Note: the PDK is modified. The flow below ran on IHP SG13G2 with a modified .lib file, in which the cells' delays, pin capacitances and power were randomly rescaled. The results are therefore not those of the original IHP SG13G2. The other PDK files (.lef, .gds, wire RC) are unchanged.

==> src/rtl/fifo_scx_pkg.sv <==
// Shared constants, helpers and typedefs for the single-clock width-converting FIFO.
// Lane indices cover ratios up to 16; unit counts cover capacities up to 65535 units.
package fifo_scx_pkg;

    localparam int DEF_WIDTHW   = 2;
    localparam int DEF_WIDTHR   = 4;
    localparam int MAX_LANES    = 16;

    typedef logic [3:0]  lane_t;
    typedef logic [15:0] ucnt_t;

    function automatic int clog2(input int v);
        int r;
        r = 0;
        for (int i = 0; i < 31; i++) begin
            if ((1 << i) < v) r = i + 1;
        end
        return r;
    endfunction

    function automatic int unit_width(input int ww, input int wr);
        return (ww < wr) ? ww : wr;
    endfunction

    function automatic int lanes_of(input int ww, input int wr);
        return (ww > wr) ? (ww / wr) : (wr / ww);
    endfunction

    localparam int DEF_UNIT_W = unit_width(DEF_WIDTHW, DEF_WIDTHR);
    localparam int DEF_LANES  = lanes_of(DEF_WIDTHW, DEF_WIDTHR);

endpackage

==> src/rtl/fifo_scx_wc_if.sv <==
// Handshake/data bundle of fifo_scx_wc; error flag signals exist only with FIFO_SCX_ERRFLAG_EN.
interface fifo_scx_wc_if #(
    parameter int WIDTHW  = 2,
    parameter int WIDTHR  = 4,
    parameter int WIDTHUW = 5,
    parameter int WIDTHUR = 4
);
    logic [WIDTHW-1:0]  Data;
    logic               WrEn;
    logic               RdEn;
    logic [WIDTHR-1:0]  Q;
    logic               Full;
    logic               Empty;
    logic               AlmostFull;
    logic               AlmostEmpty;
    logic [WIDTHUW-1:0] WrCount;
    logic [WIDTHUR-1:0] RdCount;
`ifdef FIFO_SCX_ERRFLAG_EN
    logic               Overflow;
    logic               Underflow;

    modport master (output Data, WrEn, RdEn,
                    input  Q, Full, Empty, AlmostFull, AlmostEmpty, WrCount, RdCount,
                           Overflow, Underflow);
    modport slave  (input  Data, WrEn, RdEn,
                    output Q, Full, Empty, AlmostFull, AlmostEmpty, WrCount, RdCount,
                           Overflow, Underflow);
`else
    modport master (output Data, WrEn, RdEn,
                    input  Q, Full, Empty, AlmostFull, AlmostEmpty, WrCount, RdCount);
    modport slave  (input  Data, WrEn, RdEn,
                    output Q, Full, Empty, AlmostFull, AlmostEmpty, WrCount, RdCount);
`endif
endinterface

==> src/rtl/fifo_scx_ram.sv <==
// Simple dual-port RAM with wide-word entries split into per-lane memories,
// registered read port and a lane mux selecting the narrow read word.
module fifo_scx_ram
    import fifo_scx_pkg::*;
#(
    parameter int UNIT_W   = 2,
    parameter int LANES    = 2,
    parameter int ENTRIES  = 8,
    parameter int AW       = 3,
    parameter int RD_W     = 4,
    parameter int RD_LANES = 1
) (
    input  logic                    clk,
    input  logic                    srst,
    input  logic [LANES-1:0]        we_i,
    input  logic [AW-1:0]           waddr_i,
    input  logic [LANES*UNIT_W-1:0] wdata_i,
    input  logic                    re_i,
    input  logic [AW-1:0]           raddr_i,
    input  lane_t                   rlane_i,
    output logic [RD_W-1:0]         rdata_o
);
    logic [LANES*UNIT_W-1:0] entry_w;
    logic [RD_W-1:0]         rd_lane_w [RD_LANES];
    lane_t                   rlane_q;

    for (genvar gi = 0; gi < LANES; gi++) begin : g_lane
        logic [UNIT_W-1:0] mem [ENTRIES];
        logic [UNIT_W-1:0] rd_q;

        always_ff @(posedge clk) begin
            if (we_i[gi]) mem[waddr_i] <= wdata_i[gi*UNIT_W +: UNIT_W];
            if (srst)      rd_q <= '0;
            else if (re_i) rd_q <= mem[raddr_i];
        end

        assign entry_w[gi*UNIT_W +: UNIT_W] = rd_q;
    end

    for (genvar gi = 0; gi < RD_LANES; gi++) begin : g_rd
        assign rd_lane_w[gi] = entry_w[gi*RD_W +: RD_W];
    end

    // The lane index is captured with the read so Q holds between accepted reads.
    always_ff @(posedge clk) begin
        if (srst)      rlane_q <= '0;
        else if (re_i) rlane_q <= rlane_i;
    end

    always_comb begin
        rdata_o = rd_lane_w[0];
        for (int i = 0; i < RD_LANES; i++) begin
            if (rlane_q == lane_t'(i)) rdata_o = rd_lane_w[i];
        end
    end

endmodule

==> src/rtl/fifo_scx_wc.sv <==
// Single-clock FIFO with power-of-two width conversion, thresholds and live counts.
// Define FIFO_SCX_ERRFLAG_EN to add sticky Overflow/Underflow outputs.
module fifo_scx_wc
    import fifo_scx_pkg::*;
#(
    parameter int module_widthw       = 2,
    parameter int module_widthr       = 4,
    parameter int module_numwordsw    = 16,
    parameter int module_widthuw      = 5,
    parameter int module_widthur      = 4,
    parameter int module_amfull_flag  = 1,
    parameter int module_amempty_flag = 1
) (
    input  logic          Clock,
    input  logic          Reset,
    fifo_scx_wc_if.slave  bus
);
    localparam int U     = unit_width(module_widthw, module_widthr);
    localparam int W     = module_widthw / U;
    localparam int R     = module_widthr / U;
    localparam int LANES = lanes_of(module_widthw, module_widthr);
    localparam int D     = module_numwordsw * W;
    localparam int NE    = D / LANES;
    localparam int AW    = (clog2(NE) > 0) ? clog2(NE) : 1;
    localparam int WL    = LANES / W;
    localparam int RL    = LANES / R;
    localparam int WSH   = clog2(W);
    localparam int RSH   = clog2(R);

    logic [AW-1:0]             wr_ptr_q, wr_ptr_d, rd_ptr_q, rd_ptr_d;
    lane_t                     wr_lane_q, wr_lane_d, rd_lane_q, rd_lane_d;
    ucnt_t                     cnt_q, cnt_d;
    logic                      full_q, full_d, empty_q, empty_d;
    logic                      afull_q, afull_d, aempty_q, aempty_d;
    logic [module_widthuw-1:0] wr_count_q, wr_count_d;
    logic [module_widthur-1:0] rd_count_q, rd_count_d;
    logic                      wr_acc, rd_acc;
    logic [LANES-1:0]          we_lane;
    logic [LANES*U-1:0]        wdata;

    assign wr_acc = bus.WrEn && !full_q;
    assign rd_acc = bus.RdEn && !empty_q;
    assign wdata  = {WL{bus.Data}};

    // Narrow writes hit one lane group; a wide write (WL == 1) enables every lane.
    for (genvar gi = 0; gi < LANES; gi++) begin : g_we
        assign we_lane[gi] = wr_acc && (wr_lane_q == lane_t'(gi / W));
    end

    always_comb begin
        wr_ptr_d  = wr_ptr_q;
        wr_lane_d = wr_lane_q;
        rd_ptr_d  = rd_ptr_q;
        rd_lane_d = rd_lane_q;
        if (wr_acc) begin
            if (wr_lane_q == lane_t'(WL - 1)) begin
                wr_lane_d = '0;
                wr_ptr_d  = (wr_ptr_q == AW'(NE - 1)) ? '0 : wr_ptr_q + AW'(1);
            end else begin
                wr_lane_d = wr_lane_q + lane_t'(1);
            end
        end
        if (rd_acc) begin
            if (rd_lane_q == lane_t'(RL - 1)) begin
                rd_lane_d = '0;
                rd_ptr_d  = (rd_ptr_q == AW'(NE - 1)) ? '0 : rd_ptr_q + AW'(1);
            end else begin
                rd_lane_d = rd_lane_q + lane_t'(1);
            end
        end
        cnt_d      = cnt_q + (wr_acc ? ucnt_t'(W) : ucnt_t'(0)) - (rd_acc ? ucnt_t'(R) : ucnt_t'(0));
        wr_count_d = module_widthuw'(cnt_d >> WSH);
        rd_count_d = module_widthur'(cnt_d >> RSH);
        full_d     = (ucnt_t'(D) - cnt_d) < ucnt_t'(W);
        empty_d    = cnt_d < ucnt_t'(R);
        afull_d    = int'(wr_count_d) >= (module_numwordsw - module_amfull_flag);
        aempty_d   = int'(rd_count_d) <= module_amempty_flag;
    end

    always_ff @(posedge Clock) begin
        if (Reset) begin
            wr_ptr_q   <= '0;
            wr_lane_q  <= '0;
            rd_ptr_q   <= '0;
            rd_lane_q  <= '0;
            cnt_q      <= '0;
            wr_count_q <= '0;
            rd_count_q <= '0;
            full_q     <= 1'b0;
            empty_q    <= 1'b1;
            afull_q    <= (module_amfull_flag >= module_numwordsw);
            aempty_q   <= 1'b1;
        end else begin
            wr_ptr_q   <= wr_ptr_d;
            wr_lane_q  <= wr_lane_d;
            rd_ptr_q   <= rd_ptr_d;
            rd_lane_q  <= rd_lane_d;
            cnt_q      <= cnt_d;
            wr_count_q <= wr_count_d;
            rd_count_q <= rd_count_d;
            full_q     <= full_d;
            empty_q    <= empty_d;
            afull_q    <= afull_d;
            aempty_q   <= aempty_d;
        end
    end

    fifo_scx_ram #(
        .UNIT_W   (U),
        .LANES    (LANES),
        .ENTRIES  (NE),
        .AW       (AW),
        .RD_W     (module_widthr),
        .RD_LANES (RL)
    ) u_ram (
        .clk     (Clock),
        .srst    (Reset),
        .we_i    (we_lane),
        .waddr_i (wr_ptr_q),
        .wdata_i (wdata),
        .re_i    (rd_acc),
        .raddr_i (rd_ptr_q),
        .rlane_i (rd_lane_q),
        .rdata_o (bus.Q)
    );

    assign bus.Full        = full_q;
    assign bus.Empty       = empty_q;
    assign bus.AlmostFull  = afull_q;
    assign bus.AlmostEmpty = aempty_q;
    assign bus.WrCount     = wr_count_q;
    assign bus.RdCount     = rd_count_q;

`ifdef FIFO_SCX_ERRFLAG_EN
    logic ovf_q, udf_q;

    always_ff @(posedge Clock) begin
        if (Reset) begin
            ovf_q <= 1'b0;
            udf_q <= 1'b0;
        end else begin
            ovf_q <= ovf_q | (bus.WrEn && full_q);
            udf_q <= udf_q | (bus.RdEn && empty_q);
        end
    end

    assign bus.Overflow  = ovf_q;
    assign bus.Underflow = udf_q;
`endif

endmodule

==> src/flat_wrapper.sv <==
// flat-port wrapper written by rule: the top's interface ports become plain ports
module fifo_scx_wc_flat import fifo_scx_pkg::*;
#(
    parameter int module_widthw       = 2,
    parameter int module_widthr       = 4,
    parameter int module_numwordsw    = 16,
    parameter int module_widthuw      = 5,
    parameter int module_widthur      = 4,
    parameter int module_amfull_flag  = 1,
    parameter int module_amempty_flag = 1
)
  (Clock, Reset, bus_Data, bus_WrEn, bus_RdEn, bus_Q, bus_Full, bus_Empty, bus_AlmostFull, bus_AlmostEmpty, bus_WrCount, bus_RdCount);
  fifo_scx_wc_if #(.WIDTHW(2), .WIDTHR(4), .WIDTHUW(5), .WIDTHUR(4)) bus_i ();
  input  logic Clock;
  input  logic Reset;
  input wire logic [$bits(bus_i.Data)-1:0] bus_Data;
  input wire logic [$bits(bus_i.WrEn)-1:0] bus_WrEn;
  input wire logic [$bits(bus_i.RdEn)-1:0] bus_RdEn;
  output wire logic [$bits(bus_i.Q)-1:0] bus_Q;
  output wire logic [$bits(bus_i.Full)-1:0] bus_Full;
  output wire logic [$bits(bus_i.Empty)-1:0] bus_Empty;
  output wire logic [$bits(bus_i.AlmostFull)-1:0] bus_AlmostFull;
  output wire logic [$bits(bus_i.AlmostEmpty)-1:0] bus_AlmostEmpty;
  output wire logic [$bits(bus_i.WrCount)-1:0] bus_WrCount;
  output wire logic [$bits(bus_i.RdCount)-1:0] bus_RdCount;
  assign bus_i.Data = bus_Data;
  assign bus_i.WrEn = bus_WrEn;
  assign bus_i.RdEn = bus_RdEn;
  assign bus_Q = bus_i.Q;
  assign bus_Full = bus_i.Full;
  assign bus_Empty = bus_i.Empty;
  assign bus_AlmostFull = bus_i.AlmostFull;
  assign bus_AlmostEmpty = bus_i.AlmostEmpty;
  assign bus_WrCount = bus_i.WrCount;
  assign bus_RdCount = bus_i.RdCount;
  fifo_scx_wc #(.module_widthw(module_widthw), .module_widthr(module_widthr), .module_numwordsw(module_numwordsw), .module_widthuw(module_widthuw), .module_widthur(module_widthur), .module_amfull_flag(module_amfull_flag), .module_amempty_flag(module_amempty_flag)) u_core (.Clock(Clock), .Reset(Reset), .bus(bus_i));
endmodule
==> config.mk <==
export PLATFORM = ihp-sg13g2
export DESIGN_NAME = fifo_scx_wc_flat
export DESIGN_NICKNAME = d
export VERILOG_FILES = /design/src/rtl/fifo_scx_pkg.sv /design/src/rtl/fifo_scx_wc_if.sv /design/src/rtl/fifo_scx_ram.sv /design/src/rtl/fifo_scx_wc.sv /design/src/flat_wrapper.sv
export SDC_FILE = /design/constraint.sdc
export NUM_CORES = 1
export LEC_CHECK = 0
export BUFFER_PORTS_ARGS = -buffer_cell sg13g2_buf_2
export CORE_ASPECT_RATIO = 1.25
export CORE_MARGIN = 30
export CORE_UTILIZATION = 33
export CTS_CLUSTER_DIAMETER = 60
export DETAILED_ROUTE_END_ITERATION = 16
export LIB_FILES = /design/modified/sg13g2_stdcell_typ_1p20V_25C.lib
export PLACE_DENSITY = 0.58
export SYNTH_ARGS = -nofsm -noshare
export SYNTH_HDL_FRONTEND = slang
export SYNTH_HIERARCHICAL = 1
export SYNTH_SLANG_ARGS = --single-unit
==> constraint.sdc <==
create_clock -name Clock -period 3.8 [get_ports Clock]
set_clock_uncertainty 0.05 [all_clocks]
set_input_delay 1.14 -clock Clock [delete_from_list [all_inputs] [get_ports Clock]]
set_output_delay 1.14 -clock Clock [all_outputs]
set_load 0.05 [all_outputs]
==> ihp-sg13g2_excerpts/config.mk <==
# Excerpt of ihp-sg13g2/config.mk
# A value set with ?= is a default, which the design's own settings replace.
export DONT_USE_CELLS += \
sg13g2_lgcp_1 \
sg13g2_sighold \
sg13g2_slgcp_1 \
sg13g2_dfrbp_2
export CORE_MARGIN ?= 17.5
export PLACE_DENSITY ?= 0.65
export MIN_ROUTING_LAYER    ?= Metal2
export MAX_ROUTING_LAYER    ?= Metal5
==> ihp-sg13g2_excerpts/tech.lef <==
# Excerpt of ihp-sg13g2/lef/sg13g2_tech.lef
LAYER Metal2
  TYPE ROUTING ;
  DIRECTION VERTICAL ;
  PITCH 0.48 ;
  WIDTH 0.20 ;
END Metal2
LAYER Metal3
  TYPE ROUTING ;
  DIRECTION HORIZONTAL ;
  PITCH 0.42 ;
  WIDTH 0.20 ;
END Metal3
LAYER Metal4
  TYPE ROUTING ;
  DIRECTION VERTICAL ;
  PITCH 0.48 ;
  WIDTH 0.20 ;
END Metal4
LAYER Metal5
  TYPE ROUTING ;
  DIRECTION HORIZONTAL ;
  PITCH 0.42 ;
  WIDTH 0.20 ;
END Metal5
# Excerpt of ihp-sg13g2/lef/sg13g2_stdcell.lef
SITE CoreSite
  CLASS CORE ;
  SIZE 0.48 BY 3.78 ;
END CoreSite
==> ihp-sg13g2_excerpts/setRC.tcl <==
# Excerpt of ihp-sg13g2/setRC.tcl
# kohm/um and pF/um, for estimates until the routed wires are extracted.
set_layer_rc -layer Metal2 -resistance 2.53519E-03 -capacitance 1.69121E-04
set_layer_rc -layer Metal3 -resistance 1.54329E-03 -capacitance 1.82832E-04
set_layer_rc -layer Metal4 -resistance 6.31424E-04 -capacitance 1.66454E-04
set_layer_rc -layer Metal5 -resistance 6.84051E-04 -capacitance 8.57431E-05
set_wire_rc -signal -resistance 2.07259E-03 -capacitance 1.73072E-04
set_wire_rc -clock -resistance 2.48603E-03 -capacitance 1.44812E-04
==> ihp-sg13g2_excerpts/modified/cells.lib <==
/* modified .lib: these are not the original PDK's values */
/* Excerpt of the modified library that the flow read. It holds, for a selection of cell families,
   the type with the most instances after synthesis of run 1. Some cells of the worst setup path
   after layout of run 1 are included. Some of that path's arcs have their delay table, with only
   the index points near the path's slews and loads. Where several tables fit an arc's edges, the
   slowest sets its delay; tables that set no delay on this path are left out. Further tables are
   examples, with their first few index points only. Everything else is left out. */
/* /design/modified/sg13g2_stdcell_typ_1p20V_25C.lib (modified) */
library (sg13g2_stdcell_typ_1p20V_25C) {
  delay_model : table_lookup;
  capacitive_load_unit (1,pf);
  leakage_power_unit : "1pW";
  time_unit : "1ns";
  voltage_unit : "1V";
  nom_voltage : 1.2;
  power_lut_template (POWER_7x7ds1) {
    variable_1 : input_transition_time;
    variable_2 : total_output_net_capacitance;
  }
  lu_table_template (TIMING_DELAY_7x7ds1) {
    variable_1 : input_net_transition;
    variable_2 : total_output_net_capacitance;
  }
  power_lut_template (passive_POWER_7x1ds1) {
    variable_1 : input_transition_time;
  }
  cell (sg13g2_a21oi_1) {
    area : 9.072;
    cell_leakage_power : 83.5682;
    pin (Y) {
      direction : "output";
      function : "!((A1*A2)+B1)";
      timing () {
        related_pin : "B1";
        timing_sense : negative_unate;
        timing_type : combinational;
        when : "(A1 * !A2)";
        cell_fall (TIMING_DELAY_7x7ds1) {
          index_1 ("0.0186, 0.0966, 0.174");
          index_2 ("0.001, 0.0234");
          values ( \
            "0.0356178, 0.118965", \
            "0.0704776, 0.192837", \
            "0.0890278, 0.24803" \
          );
        }
      }
    }
    pin (A1) {
      direction : "input";
      capacitance : 0.00244128;
    }
    pin (A2) {
      direction : "input";
      capacitance : 0.00247009;
    }
    pin (B1) {
      direction : "input";
      capacitance : 0.00233141;
    }
  }
  cell (sg13g2_and2_1) {
    area : 9.072;
    cell_leakage_power : 93.5748;
    pin (X) {
      direction : "output";
      function : "(A*B)";
    }
    pin (A) {
      direction : "input";
      capacitance : 0.00205947;
    }
    pin (B) {
      direction : "input";
      capacitance : 0.00205426;
    }
  }
  cell (sg13g2_and4_1) {
    area : 14.5152;
    pin (X) {
      direction : "output";
      function : "(A*B*C*D)";
      timing () {
        related_pin : "C";
        timing_sense : positive_unate;
        timing_type : combinational;
        cell_rise (TIMING_DELAY_7x7ds1) {
          index_1 ("0.174, 0.3294");
          index_2 ("0.001, 0.0234");
          values ( \
            "0.278342, 0.405319", \
            "0.329296, 0.461011" \
          );
        }
      }
    }
    pin (A) {
      direction : "input";
      capacitance : 0.00191951;
    }
    pin (B) {
      direction : "input";
      capacitance : 0.00202159;
    }
    pin (C) {
      direction : "input";
      capacitance : 0.00201786;
    }
    pin (D) {
      direction : "input";
      capacitance : 0.00202431;
    }
  }
  cell (sg13g2_buf_1) {
    area : 7.2576;
    cell_leakage_power : 78.3251;
    pin (X) {
      direction : "output";
      function : "A";
      timing () {
        related_pin : "A";
        timing_sense : positive_unate;
        timing_type : combinational;
        cell_fall (TIMING_DELAY_7x7ds1) {
          index_1 ("0.0186, 0.0966, 0.174, 0.3294");
          index_2 ("0.001, 0.0234, 0.039");
          values ( \
            "0.0748316, 0.153205, 0.202739", \
            "0.121383, 0.201833, 0.251461", \
            "0.149698, 0.232119, 0.281901", \
            "0.18847, 0.276316, 0.325964" \
          );
        }
      }
    }
    pin (A) {
      direction : "input";
      capacitance : 0.00190125;
    }
  }
  cell (sg13g2_dfrbpq_1) {
    area : 48.9888;
    cell_leakage_power : 209.312;
    pin (Q) {
      direction : "output";
      function : "IQ";
      timing () {
        related_pin : "CLK";
        timing_sense : non_unate;
        timing_type : rising_edge;
        cell_rise (TIMING_DELAY_7x7ds1) {
          index_1 ("0.0186, 0.0966");
          index_2 ("0.001, 0.0234");
          values ( \
            "0.156312, 0.221556", \
            "0.193883, 0.259702" \
          );
        }
      }
    }
    pin (CLK) {
      direction : "input";
      capacitance : 0.00315744;
      internal_power () {
        rise_power (passive_POWER_7x1ds1) {
          index_1 ("0.0186, 0.0966");
          values ( \
            "0.00629668, 0.00607648" \
          );
        }
      }
    }
    pin (D) {
      direction : "input";
      capacitance : 0.00161837;
    }
    pin (RESET_B) {
      direction : "input";
      capacitance : 0.00579879;
    }
    ff (IQ,IQN) {
      clear : "RESET_B'";
      clocked_on : "CLK";
      next_state : "D";
    }
  }
  cell (sg13g2_inv_1) {
    area : 5.4432;
    cell_leakage_power : 35.9118;
    pin (Y) {
      direction : "output";
      function : "!(A)";
      timing () {
        related_pin : "A";
        timing_sense : negative_unate;
        timing_type : combinational;
        cell_fall (TIMING_DELAY_7x7ds1) {
          index_1 ("0.0966, 0.174");
          index_2 ("0.001, 0.0234");
          values ( \
            "0.0503989, 0.14967", \
            "0.0640166, 0.192907" \
          );
        }
      }
    }
    pin (A) {
      direction : "input";
      capacitance : 0.0031542;
    }
  }
  cell (sg13g2_mux2_1) {
    area : 18.144;
    cell_leakage_power : 135.486;
    pin (X) {
      direction : "output";
      function : "(!S*A0)+(S*A1)";
      timing () {
        related_pin : "A0";
        timing_sense : positive_unate;
        timing_type : combinational;
        cell_rise (TIMING_DELAY_7x7ds1) {
          index_1 ("0.0186, 0.0966");
          index_2 ("0.001, 0.0234");
          values ( \
            "0.105757, 0.200291", \
            "0.153296, 0.248276" \
          );
        }
      }
      internal_power () {
        related_pin : "S";
        rise_power (POWER_7x7ds1) {
          index_1 ("0.0186, 0.0966");
          index_2 ("0.001, 0.0234");
          values ( \
            "0.00789679, 0.00822791", \
            "0.00781732, 0.00813166" \
          );
        }
      }
    }
    pin (A0) {
      direction : "input";
      capacitance : 0.00280836;
    }
    pin (A1) {
      direction : "input";
      capacitance : 0.00291346;
    }
    pin (S) {
      direction : "input";
      capacitance : 0.00510081;
    }
  }
  cell (sg13g2_nand2b_1) {
    area : 9.072;
    cell_leakage_power : 47.5887;
    pin (Y) {
      direction : "output";
      function : "!(!A_N*B)";
    }
    pin (A_N) {
      direction : "input";
      capacitance : 0.00208523;
    }
    pin (B) {
      direction : "input";
      capacitance : 0.00281359;
    }
  }
  cell (sg13g2_nand3_1) {
    area : 9.072;
    pin (Y) {
      direction : "output";
      function : "!(A*B*C)";
      timing () {
        related_pin : "C";
        timing_sense : negative_unate;
        timing_type : combinational;
        cell_fall (TIMING_DELAY_7x7ds1) {
          index_1 ("0.0186, 0.0966, 0.174, 0.3294");
          index_2 ("0.001, 0.0234, 0.039");
          values ( \
            "0.0777255, 0.261818, 0.388202", \
            "0.112734, 0.304318, 0.43138", \
            "0.135849, 0.340249, 0.468985", \
            "0.167619, 0.401783, 0.537936" \
          );
        }
      }
    }
    pin (A) {
      direction : "input";
      capacitance : 0.00267819;
    }
    pin (B) {
      direction : "input";
      capacitance : 0.00279883;
    }
    pin (C) {
      direction : "input";
      capacitance : 0.00277063;
    }
  }
  cell (sg13g2_nor2_1) {
    area : 7.2576;
    cell_leakage_power : 41.4618;
    pin (Y) {
      direction : "output";
      function : "!(A+B)";
      internal_power () {
        related_pin : "B";
        rise_power (POWER_7x7ds1) {
          index_1 ("0.0186, 0.0966, 0.174");
          index_2 ("0.001, 0.0234");
          values ( \
            "0.00180351, 0.00214083", \
            "0.00173615, 0.00193633", \
            "0.00186057, 0.00191847" \
          );
        }
      }
    }
    pin (A) {
      direction : "input";
      capacitance : 0.00243254;
    }
    pin (B) {
      direction : "input";
      capacitance : 0.00233525;
    }
  }
  cell (sg13g2_nor4_2) {
    area : 21.7728;
    pin (Y) {
      direction : "output";
      function : "!(A+B+C+D)";
      timing () {
        related_pin : "D";
        timing_sense : negative_unate;
        timing_type : combinational;
        cell_rise (TIMING_DELAY_7x7ds1) {
          index_1 ("0.0966, 0.174");
          index_2 ("0.001, 0.0468");
          values ( \
            "0.119421, 0.504433", \
            "0.144086, 0.542114" \
          );
        }
      }
    }
    pin (A) {
      direction : "input";
      capacitance : 0.0046071;
    }
    pin (B) {
      direction : "input";
      capacitance : 0.00457373;
    }
    pin (C) {
      direction : "input";
      capacitance : 0.00453765;
    }
    pin (D) {
      direction : "input";
      capacitance : 0.00442718;
    }
  }
  cell (sg13g2_o21ai_1) {
    area : 9.072;
    cell_leakage_power : 48.1232;
    pin (Y) {
      direction : "output";
      function : "!((A1+A2)*B1)";
      timing () {
        related_pin : "A1";
        timing_sense : negative_unate;
        timing_type : combinational;
        cell_rise (TIMING_DELAY_7x7ds1) {
          index_1 ("0.0186, 0.0966");
          index_2 ("0.001, 0.0234");
          values ( \
            "0.0815466, 0.272825", \
            "0.116325, 0.312359" \
          );
        }
      }
    }
    pin (A1) {
      direction : "input";
      capacitance : 0.00350641;
    }
    pin (A2) {
      direction : "input";
      capacitance : 0.00347422;
    }
    pin (B1) {
      direction : "input";
      capacitance : 0.00333802;
    }
  }
  cell (sg13g2_or3_1) {
    area : 12.7008;
    cell_leakage_power : 78.0307;
    pin (X) {
      direction : "output";
      function : "(A+B+C)";
      timing () {
        related_pin : "A";
        timing_sense : positive_unate;
        timing_type : combinational;
        cell_rise (TIMING_DELAY_7x7ds1) {
          index_1 ("0.0186, 0.0966");
          index_2 ("0.001, 0.0234");
          values ( \
            "0.0574552, 0.117655", \
            "0.0938434, 0.154395" \
          );
        }
      }
    }
    pin (A) {
      direction : "input";
      capacitance : 0.00210133;
    }
    pin (B) {
      direction : "input";
      capacitance : 0.00204738;
    }
    pin (C) {
      direction : "input";
      capacitance : 0.00194649;
    }
  }
  cell (sg13g2_tiehi) {
    area : 7.2576;
    cell_leakage_power : 30.1944;
    pin (L_HI) {
      direction : "output";
      function : "1";
    }
  }
  cell (sg13g2_xor2_1) {
    area : 14.5152;
    cell_leakage_power : 73.9268;
    pin (X) {
      direction : "output";
      function : "(A^B)";
      timing () {
        related_pin : "B";
        timing_sense : non_unate;
        timing_type : combinational;
        cell_rise (TIMING_DELAY_7x7ds1) {
          index_1 ("0.0966, 0.174");
          index_2 ("0.001, 0.0234, 0.039");
          values ( \
            "0.0981865, 0.275581, 0.391584", \
            "0.11746, 0.310326, 0.427767" \
          );
        }
      }
    }
    pin (A) {
      direction : "input";
      capacitance : 0.00494093;
    }
    pin (B) {
      direction : "input";
      capacitance : 0.00441662;
    }
  }
}
The following results are with the modified .lib, not the original.
## Word-level counts from Yosys, hierarchy flattened

Memories as Yosys holds them, arrays and structs flattened. A register that Yosys moved wholly into a read port is not among the register bits.
Index checks and enable logic that the tools add are counted.

| operators by class | value |
|---|---|
| add/subtract/negate cells | 7 |
| muxes and demuxes | 10 |
| magnitude comparators | 4 |
| reduce and logical (&&, ||, !) cells | 10 |
| equality and inequality tests | 3 |

Operator list:

| operator | count |
|---|---|
| 16-bit adder | 1 |
| 16-bit by 1-bit less-than comparator with 1-bit output, second input constant | 1 |
| 16-bit by 2-bit less-than comparator with 1-bit output, second input constant | 1 |
| 16-bit subtractor | 1 |
| 5-bit by 16-bit subtractor with 16-bit output, first input constant | 1 |
| 4-bit by 1-bit adder with 4-bit output, second input constant | 2 |
| 4-bit logical NOT | 2 |
| 4-bit two-way mux | 2 |
| 3-bit by 1-bit adder with 3-bit output, second input constant | 2 |
| 3-bit equality test, second input constant | 2 |
| 3-bit two-way mux | 2 |
| 5-bit by 4-bit >= comparator with 1-bit output, second input constant | 1 |
| 1-bit two-way mux | 5 |
| 4-bit by 1-bit equality test with 1-bit output, second input constant | 1 |
| 4-bit by 1-bit <= comparator with 1-bit output, second input constant | 1 |
| 1-bit logical AND | 4 |
| 2-bit AND reduction | 2 |
| 1-bit logical NOT | 2 |
| 2-bit two-way mux | 1 |

| storage, ports and cells | value |
|---|---|
| register bits | 43 |
| memories | 2 |
| output and inout port bits | 17 |
| bits in writable memories | 32 |
| bits of input ports | 6 |
| logic and storage cells | 47 |

Memory list:

| memory | depth | bits a word | rd ports | clocked after Yosys merged registers in | wr ports | RTL line | source |
|---|---|---|---|---|---|---|---|
| u_core.u_ram.g_lane[0].mem | 8 | 2 | 1 | 1 | 1 | fifo_scx_ram.sv:28 | `logic [UNIT_W-1:0] mem [ENTRIES];` |
| u_core.u_ram.g_lane[1].mem | 8 | 2 | 1 | 1 | 1 | fifo_scx_ram.sv:28 |  |

## Logic depth before layout (Yosys ltp)

Gate-level depths: netlist of run 1.

| depth | value |
|---|---|
| depth in word-level cells | 7 |
| mapped depth | 10 |
| depth with buffers taken out | 9 |

## By module

Netlist of run 1, hierarchy kept.

Modules (own cells, without submodules):

| module | area an instance (µm²) | times used | cells an instance |
|---|---|---|---|
| fifo_scx_wc | 3933.3 | 1 | 251 |
| fifo_scx_ram | 3338.5 | 1 | 147 |

## Worst setup path after synthesis of run 1

No wires, ideal clock.

| timing path | value |
|---|---|
| kind | in2reg |
| from | input bus_RdEn |
| to | register u_core.full_q, in the netlist u_core/bus.Full |
| arrival time | 2.893 ns |
| setup slack | 0.731 ns |
| buffers on the path | 1 |
| stages on the path | 10 |
| setup time | 0.126 ns |
| data required time | 3.624 ns |
| path through | nand2b_1 > inv_1 > and4_1 > buf_8 > a21o_1 > a22oi_1 > a22oi_1 > nand4_1 > nor4_2 > and4_1 |

| between the ends | value |
|---|---|
| word-level cells in the longest chain between the ends | 5 |

RTL lines:

| item | RTL line | source |
|---|---|---|
| start, declared | flat_wrapper.sv:18 | `input wire logic [$bits(bus_i.RdEn)-1:0] bus_RdEn;` |
| 1-bit logical AND | fifo_scx_wc.sv:42 | `assign rd_acc = bus.RdEn && !empty_q;` |
| 2-bit two-way mux | fifo_scx_wc.sv:71 | `cnt_d = cnt_q + (wr_acc ? ucnt_t'(W) : ucnt_t'(0)) - (rd_acc ? ucnt_t'(R) : ucnt_t'(0));` |
| 16-bit subtractor | fifo_scx_wc.sv:71 |  |
| 5-bit by 16-bit subtractor with 16-bit output | fifo_scx_wc.sv:74 | `full_d = (ucnt_t'(D) - cnt_d) < ucnt_t'(W);` |
| 16-bit by 1-bit less-than comparator with 1-bit output | fifo_scx_wc.sv:74 |  |
| end signal, assigned | fifo_scx_wc.sv:101 | `full_q <= full_d;` |
| end, declared | fifo_scx_wc.sv:33 | `logic full_q, full_d, empty_q, empty_d;` |

No other way between the ends.
A chain may end at the register's enable or synchronous reset.

## Worst setup path in the final report of run 1

Ends and elaborated chain as after synthesis.

## Cells and area after synthesis of run 1, for the excerpt's cell types

Cells by type:

| cell type | count | area of all instances (µm²) |
|---|---|---|
| dfrbpq_1 | 70 | 3429.2 |
| nor2_1 | 46 | 333.8 |
| mux2_1 | 32 | 580.6 |
| o21ai_1 | 28 | 254.0 |
| nand2b_1 | 20 | 181.4 |
| buf_1 | 20 | 145.2 |
| nand3_1 | 16 | 145.2 |
| xor2_1 | 15 | 217.7 |
| inv_1 | 11 | 59.9 |
| a21oi_1 | 9 | 81.6 |
| and2_1 | 6 | 54.4 |
| nor4_2 | 4 | 87.1 |
| or3_1 | 4 | 50.8 |
| and4_1 | 3 | 43.5 |
| tiehi | 2 | 14.5 |
| other types (20) | 112 | 1592.7 |
| total | 398 | 7271.8 |

## Slew, load and delay along the final worst setup path of run 1

Loads are pin plus wire capacitance. Wire resistance can move a delay away from a plain table lookup.

| launch | value |
|---|---|
| kind | in2reg |
| input arrival | 1.1400 ns |

Arcs:

| cell type | timing arc | transitions | input wire delay (ns) | input slew (ns) | load capacitance (pF) | cell delay (ns) | arrival at the output (ns) |
|---|---|---|---|---|---|---|---|
| buf_2 | A -> X | fall -> fall | 0.0001 | 0.0002 | 0.0038 | 0.0799 | 1.2200 |
| nand2b_1 | B -> Y | fall -> rise | 0.0000 | 0.0270 | 0.0182 | 0.1085 | 1.3285 |
| inv_1 | A -> Y | rise -> fall | 0.0003 | 0.1172 | 0.0131 | 0.1117 | 1.4405 |
| buf_1 | A -> X | fall -> fall | 0.0001 | 0.0829 | 0.0229 | 0.1912 | 1.6318 |
| buf_1 | A -> X | fall -> fall | 0.0003 | 0.1114 | 0.0285 | 0.2236 | 1.8556 |
| nor4_1 | A -> Y | fall -> rise | 0.0003 | 0.1345 | 0.0126 | 0.3991 | 2.2550 |
| and2_1 | B -> X | rise -> rise | 0.0001 | 0.3951 | 0.0065 | 0.2708 | 2.5259 |
| a21oi_1 | B1 -> Y | rise -> fall | 0.0000 | 0.0713 | 0.0060 | 0.0837 | 2.6096 |
| xor2_1 | B -> X | fall -> rise | 0.0001 | 0.1180 | 0.0118 | 0.1911 | 2.8008 |
| nand3_1 | C -> Y | rise -> fall | 0.0001 | 0.1594 | 0.0054 | 0.1713 | 2.9721 |
| nor4_2 | D -> Y | fall -> rise | 0.0000 | 0.1098 | 0.0112 | 0.2103 | 3.1824 |
| and4_1 | C -> X | rise -> rise | 0.0001 | 0.2223 | 0.0018 | 0.2987 | 3.4812 |

| at the end point | value |
|---|---|
| arrival time | 3.4813 ns |
| data required time | 4.0325 ns |
| setup slack | 0.5512 ns |

The following results are with the modified .lib, not the original.
==> results of run 1 <==
metrics by stage:
| step | cells | utilization (%) | instance area [um2] |
|---|---|---|---|
| global placement | 483 | 35.4 | 7630 |
| floorplan | 466 | - | 7770 |
| global route | 510 | 39.6 | 8530 |
| finish | 510 | 39.6 | 8530 |
| detailed placement | 483 | 35.4 | 7630 |
| CTS | 510 | 39.6 | 8530 |
sequential cells by signal, indices dropped and copies added (netlist names):
name,flops
u_core/bus.AlmostEmpty,1
u_core/bus.AlmostFull,1
u_core/bus.Empty,1
u_core/bus.Full,1
u_core/cnt_q,16
u_core/rd_lane_q,4
u_core/rd_ptr_q,3
u_core/u_ram/g_lane.mem,32
u_core/u_ram/g_lane.rd_q,4
u_core/wr_lane_q,4
u_core/wr_ptr_q,3
placed cells by master (no fill, tap or decap), types with 4 or more instances in the layout:
master and n:
dfrbpq_1 70, tiehi 70, nor2_1 46, mux2_1 32, buf_1 29, o21ai_1 28
buf_2 22, nand2b_1 20, buf_16 16, nand3_1 16, nand2_1 15, xor2_1 15
xnor2_1 13, inv_1 11, buf_4 10, nor3_1 10, nor4_1 9, a21oi_1 9
a22oi_1 8, nand4_1 7, nor2b_1 6, and2_1 6, nand2b_2 6, nor4_2 4
a21o_1 4, or2_1 4, or3_1 4, mux4_1 4, a21oi_2 4
power breakdown:
group          switching, mW  internal [mW]
logic                  0.301          0.181
clock network          0.254          0.685
registers             0.0621          0.648
area by class of cell:
type,instances,area [um2],share of cell area [%]
tie,70,508,5.96
sequential,70,3430,40.2
inverter,11,59.9,0.702
multi-input combinational,281,3230,37.8
clock buffer,27,894,10.5
timing repair buffer,51,410,4.81
kinds of logic (layout without fill, tap and decap cells):
| kind of cell | after synthesis | after routing | synth area share (%) |
|---|---|---|---|
| muxes | 36 | 36 | 10.1 |
| and+or+nand+nor | 164 | 164 | 21.4 |
| AOI/OAI and AO/OA | 53 | 53 | 7.31 |
| buffers and inverters | 45 | 89 | 8.28 |
| DFF | 70 | 70 | 47.2 |
| other | 2 | 70 | 0.200 |
| xor gates and xnor gates | 28 | 28 | 5.59 |
per-layer routing:
metal | share of wire [%] | routed length, um
Metal5 | 0 | 0
Metal4 | 3.2 | 381
Metal3 | 41 | 4790
Metal2 | 56 | 6590
worst max-delay path by stage:
stage             start              end  slack, ps  cells past startpoint
2_1_floorplan  bus_RdEn  u_core/bus.Full        730                     10
3_3_place_gp   bus_RdEn  u_core/bus.Full        300                     12
3_5_place_dp   bus_RdEn  u_core/bus.Full        200                     12
4_1_cts        bus_RdEn  u_core/bus.Full        620                     12
5_1_grt        bus_RdEn  u_core/bus.Full        380                     12
6_report       bus_RdEn  u_core/bus.Full        550                     12
worst register-to-register path: stages, from the launching register on:
cell and delay [ps]:
dfrbpq_1 200, nand2b_1 170, inv_1 110, buf_1 190, buf_1 220, nor4_1 400, and2_1 270, a21oi_1 80
xor2_1 190, nand3_1 170, nor4_2 210, and4_1 300
==> results.yml, run 1 <==
run_status:
  status: "finished, violations left"
  violations: "max-fanout violations"
worst_hold_path:
  min_path_type: "flip-flop to flip-flop"
  min_from: "u_core/u_ram/g_lane[1].mem[6][0]"
  hold_depth: 1
  hold_end: "u_core/u_ram/g_lane[1].mem[6][0]"
clocking:
  cts_hold_buf: 0
  cts.path.max_buffers: 2
  cts_buffers: 17
  post_cts_resized: 0
  cts_post_setup_buffers_inserted: 0
  clock-sinks: 70
  root_buffer: "buf_8"
  cts_tree: "built"
  path_clk_slew_ps: 40
  htree_levels: 4
  clk_latency_ps: 420
sta:
  period_minus_slack_ps: 3250
  drv_fanout: 1
  tightest_slew_ps: 505
  hold_viol: 0
  whs_ps: 310
  timing.final.crit_share_pct: 85.5
  drv_slew: 0
  postLayoutSetupSlackWorst_ps: 551
  relSlewSlack_pct: 79.9
  max_freq_ghz: 0.308
  setup_viol: 0
  fin_setup_tns_ps: 0
  rsz0062_at_grt: "false"
setup_path:
  path_class: "primary input to flip-flop"
  r2r_slack_ps: 1110
  crit_buf_inv: 4
  crit_slowest_cell: "nor4_1"
  cp-start-kind: "primary input"
  crit_chain: "buf_2 -> nand2b_1 -> inv_1 -> buf_1 -> buf_1 -> nor4_1 -> and2_1 -> a21oi_1 -> xor2_1 -> nand3_1 -> nor4_2 -> and4_1"
  critical_path_arrival_ps: 3480
  worstPathMaxFanout: 7
  crit_top_cell: "buf_1"
  cpPeakStageDelay_ps: 400
  r2r_cells: 11
  crit_family: "simple AND/OR/NAND/NOR gates"
  cp-end-kind: "flip-flop"
  r2r_start: "u_core/bus.Empty"
  crit_required_ps: 4030
  worstReg2RegEnd: "u_core/bus.Full"
placement:
  pre_cts_slack_ps: 204
  io_buffers: 22
  gp_congestion: 0.470
  dp_hpwl_um: 9000
global_route:
  antenna_found_initial: 0
  grtUsagemetal3_pct: 5.66
  use_metal2_pct: 10.2
  grt-busiest-layer: "Metal2"
  grt_pass1_vias: 3019
  grtUsagemetal4_pct: 0
  grt_max_degree: 17
  grt_pass1_wl_um: 18800
  grt_overflow_total: 0
  grtUsageTotal_pct: 3.84
synthesis:
  netlist_area_um2: 7270
  synth_top_area_cell: "dfrbpq_1"
  yosys-top-cells-area: "dfrbpq_1, mux2_1, nor2_1"
  synth_top_cell_area_share_pct: 47.2
  yosys_warnings: 5
  synth_area_per_cell_um2: 18.3
  netlist_instances: 398
  synth.most_common_cell: "dfrbpq_1"
  synth-seq-cells: 70
  synth_ff_type: "dfrbpq_1"
  ys_seq_area_share_pct: 47.2
  yosysUniqueCellTypes: 35
  netlist_top_cells_count: "dfrbpq_1, nor2_1, mux2_1"
finish:
  drive_above_1_share_pct: 12.5
  fill_cells: 1340
  n_antenna_cell: 0
  syn_to_final_growth_pct: 17.3
  fin_nets: 508
floorplan:
  dieArea_um2: 43600
  die_w_um: 193
  taps: 0
  fp-row-count: 43
  core_um2: 21500
  start_util_pct: 33.8
  die_h_um: 226
  pin_count: 23
detailed_routing:
  routed_via_density: 5.73
  final_antenna_net_count: 0
  via_count: 2924
  drt-wirelength-per-cell_um: 23.1
  wl_um: 11800
  drt_iter0_markers: 83
  drt-pass1-iter-count: 4
  drc: 0
power:
  leakage_nw: 449
  ir_drop_uv: 2120
  power_mw: 2.13
  powerDensity_nw_per_um2: 250
flow_run:
  maxCapViolCount: 0
Power figures use the tool's default switching activity.
==> run 2, diff against run 1 <==
SYNTH_HIERARCHICAL = unset   (was 1)
The following results are with the modified .lib, not the original.
==> results.yml, run 2 <==
run_status:
  status: "finished, violations left"
  violations: "max-fanout violations"
floorplan:
  core_um2: 20400
  die_w_um: 189
  fp-row-count: 42
  start_util_pct: 33.7
  die_h_um: 222
  taps: 0
  dieArea_um2: 41900
  pin_count: 23
placement:
  pre_cts_slack_ps: 579
  post-place-cells: 450
  gp_congestion: 0.491
  dp_hpwl_um: 8560
  io_buffers: 22
  post_dp_cell_area_um2: 7390
global_route:
  grt_max_degree: 17
  antenna_found_initial: 0
  grt_pass1_vias: 2809
  grt_overflow_total: 0
  grtUsageTotal_pct: 3.81
  grt_pass1_wl_um: 18000
setup_path:
  cp-end-kind: "flip-flop"
  worstPathMaxFanout: 8
  path_class: "primary input to flip-flop"
  crit_chain: "buf_2 -> nand3b_1 -> nor4_2 -> a22oi_1 -> o21ai_1 -> a21o_1 -> nand4_1 -> o21ai_1"
  crit_required_ps: 4010
  cpPeakStageDelay_ps: 480
  cp-start-kind: "primary input"
  critical_path_arrival_ps: 3040
  crit_slowest_cell: "nor4_2"
  crit_top_cell: "o21ai_1"
  r2r_slack_ps: 1490
sta:
  drv_slew: 0
  drv_fanout: 1
  rsz0062_at_grt: "false"
  postLayoutSetupSlackWorst_ps: 968
  period_minus_slack_ps: 2830
  hold_viol: 0
  setup_viol: 0
  timing.final.crit_share_pct: 74.5
  relSlewSlack_pct: 78.6
  tightest_slew_ps: 538
  max_freq_ghz: 0.353
  fin_setup_tns_ps: 0
clocking:
  clock-sinks: 70
  cts_hold_buf: 0
  htree_levels: 4
  path_clk_slew_ps: 40
  cts_post_setup_buffers_inserted: 0
  cts_tree: "built"
  cts_buffers: 17
  clk_latency_ps: 400
  root_buffer: "buf_8"
  cts.path.max_buffers: 2
  post_cts_resized: 0
finish:
  most-common-layout-cells: "dfrbpq_1, tiehi, nor2_1"
  largest_reg_flops: 32
  top_register: "u_core.u_ram.g_lane.mem"
  drive_above_1_share_pct: 11.9
  top_regs: "u_core.u_ram.g_lane.mem x32, u_core.cnt_q x12"
  fin_cells: 477
  fin_nets: 475
  n_antenna_cell: 0
  syn_to_final_growth_pct: 20.3
  fill_cells: 1268
  fin_area_um2: 8290
synthesis:
  synth-seq-cells: 70
  synth-compound-area-share_pct: 4.00
  netlist_instances: 368
  synth_area_per_cell_um2: 18.7
  ys_seq_area_share_pct: 49.8
  synth_top_cell_area_share_pct: 49.8
  muxShareOfSynthArea_pct: 13.7
  synth_comb_area_leader: "simple AND/OR/NAND/NOR gates"
  synth_xor_area_share_pct: 6.54
  synth.most_common_cell: "dfrbpq_1"
  netlist_area_um2: 6890
  yosys-top-cells-area: "dfrbpq_1, mux2_1, nor2_1"
  synth_top_area_cell: "dfrbpq_1"
  netlist_top_cells_count: "dfrbpq_1, nor2_1, mux2_1"
  synthSimpleGateAreaFrac_pct: 20.4
  yosys_warnings: 1
  synth_ff_type: "dfrbpq_1"
  yosysUniqueCellTypes: 38
power:
  leakage_nw: 418
  seq_power_share_pct: 33.0
  p_switching_uw: 682
  combPwrFrac_pct: 25.4
  switching_share_pct: 30.1
  powerDensity_nw_per_um2: 274
  p_int_mw: 1.58
  p_clk_share_pct: 41.7
  ir_drop_uv: 2440
detailed_routing:
  final_antenna_net_count: 0
  drc: 0
  routed_via_density: 5.63
  drt-pass1-iter-count: 4
  drt-wirelength-per-cell_um: 23.4
  via_count: 2686
  drt_iter0_markers: 124
  wl_um: 11100
flow_run:
  maxCapViolCount: 0
worst_hold_path:
  min_path_type: "flip-flop to flip-flop"
[run 2: final timing paths]
path | start | end | cells after the start
worst min register to register | u_core.cnt_q[13] | u_core.cnt_q[13] | 2
worst max register to register | u_core.bus.WrCount[0] | u_core.bus.Empty | 7
worst max-delay path | bus_WrEn | u_core.bus.Empty | 8
worst min-delay path | u_core.cnt_q[13] | u_core.cnt_q[13] | 2
[run 2: worst max-delay path, delay by kind of cell]
| kind | cells | cell delay, ps |
|---|---|---|
| buf+inv | 1 | 80 |
| simple gates | 3 | 1040 |
| compound gates | 4 | 780 |
[run 2: layout make-up]
type                            instances  area, um2  share of cell area [%]
Clock buffer                           27        894                    10.8
Inverter                                5       27.2                   0.328
Multi-Input combinational cell        262       3080                    37.1
Sequential cell                        70       3430                    41.4
Tie cell                               70        508                    6.13
Timing Repair Buffer                   43        352                    4.25
[run 2: through the flow]
stage	power [mW]	utilization (%)	hold WS, ps
2_1_floorplan	1.23	-	288
3_5_place_dp	1.33	36.2	294
3_3_place_gp	1.32	36.2	294
5_1_grt	2.40	40.6	325
6_report	2.27	40.6	302
4_1_cts	2.29	40.6	311
[run 2: logic make-up (layout without fill, tap and decap cells)]
| family | count (synthesis) | in the layout |
|---|---|---|
| AO/OA/AOI/OAI | 27 | 27 |
| XOR/XNOR | 31 | 31 |
| buffers and inverters | 35 | 75 |
| flip-flops | 70 | 70 |
| multiplexers | 43 | 43 |
| other | 1 | 70 |
| AND/OR/NAND/NOR | 161 | 161 |
[run 2: power by group through the flow]
stage	Sequential (mW)	Clock, mW	Combinational (mW)
2_1_floorplan	0.770	0	0.456
3_3_place_gp	0.752	0	0.573
3_5_place_dp	0.757	0	0.576
4_1_cts	0.750	0.962	0.581
5_1_grt	0.762	0.998	0.639
6_report	0.747	0.944	0.576
[run 2: per-layer routing]
| layer | global-route usage (%) | routed length, um | vias to the layer above |
|---|---|---|---|
| Metal5 | 0 | 0 | - |
| Metal3 | 5.46 | 4430 | 32 |
| Metal2 | 10.4 | 6590 | 1194 |
| Metal1 | - | - | 1460 |
| Metal4 | 0 | 122 | 0 |
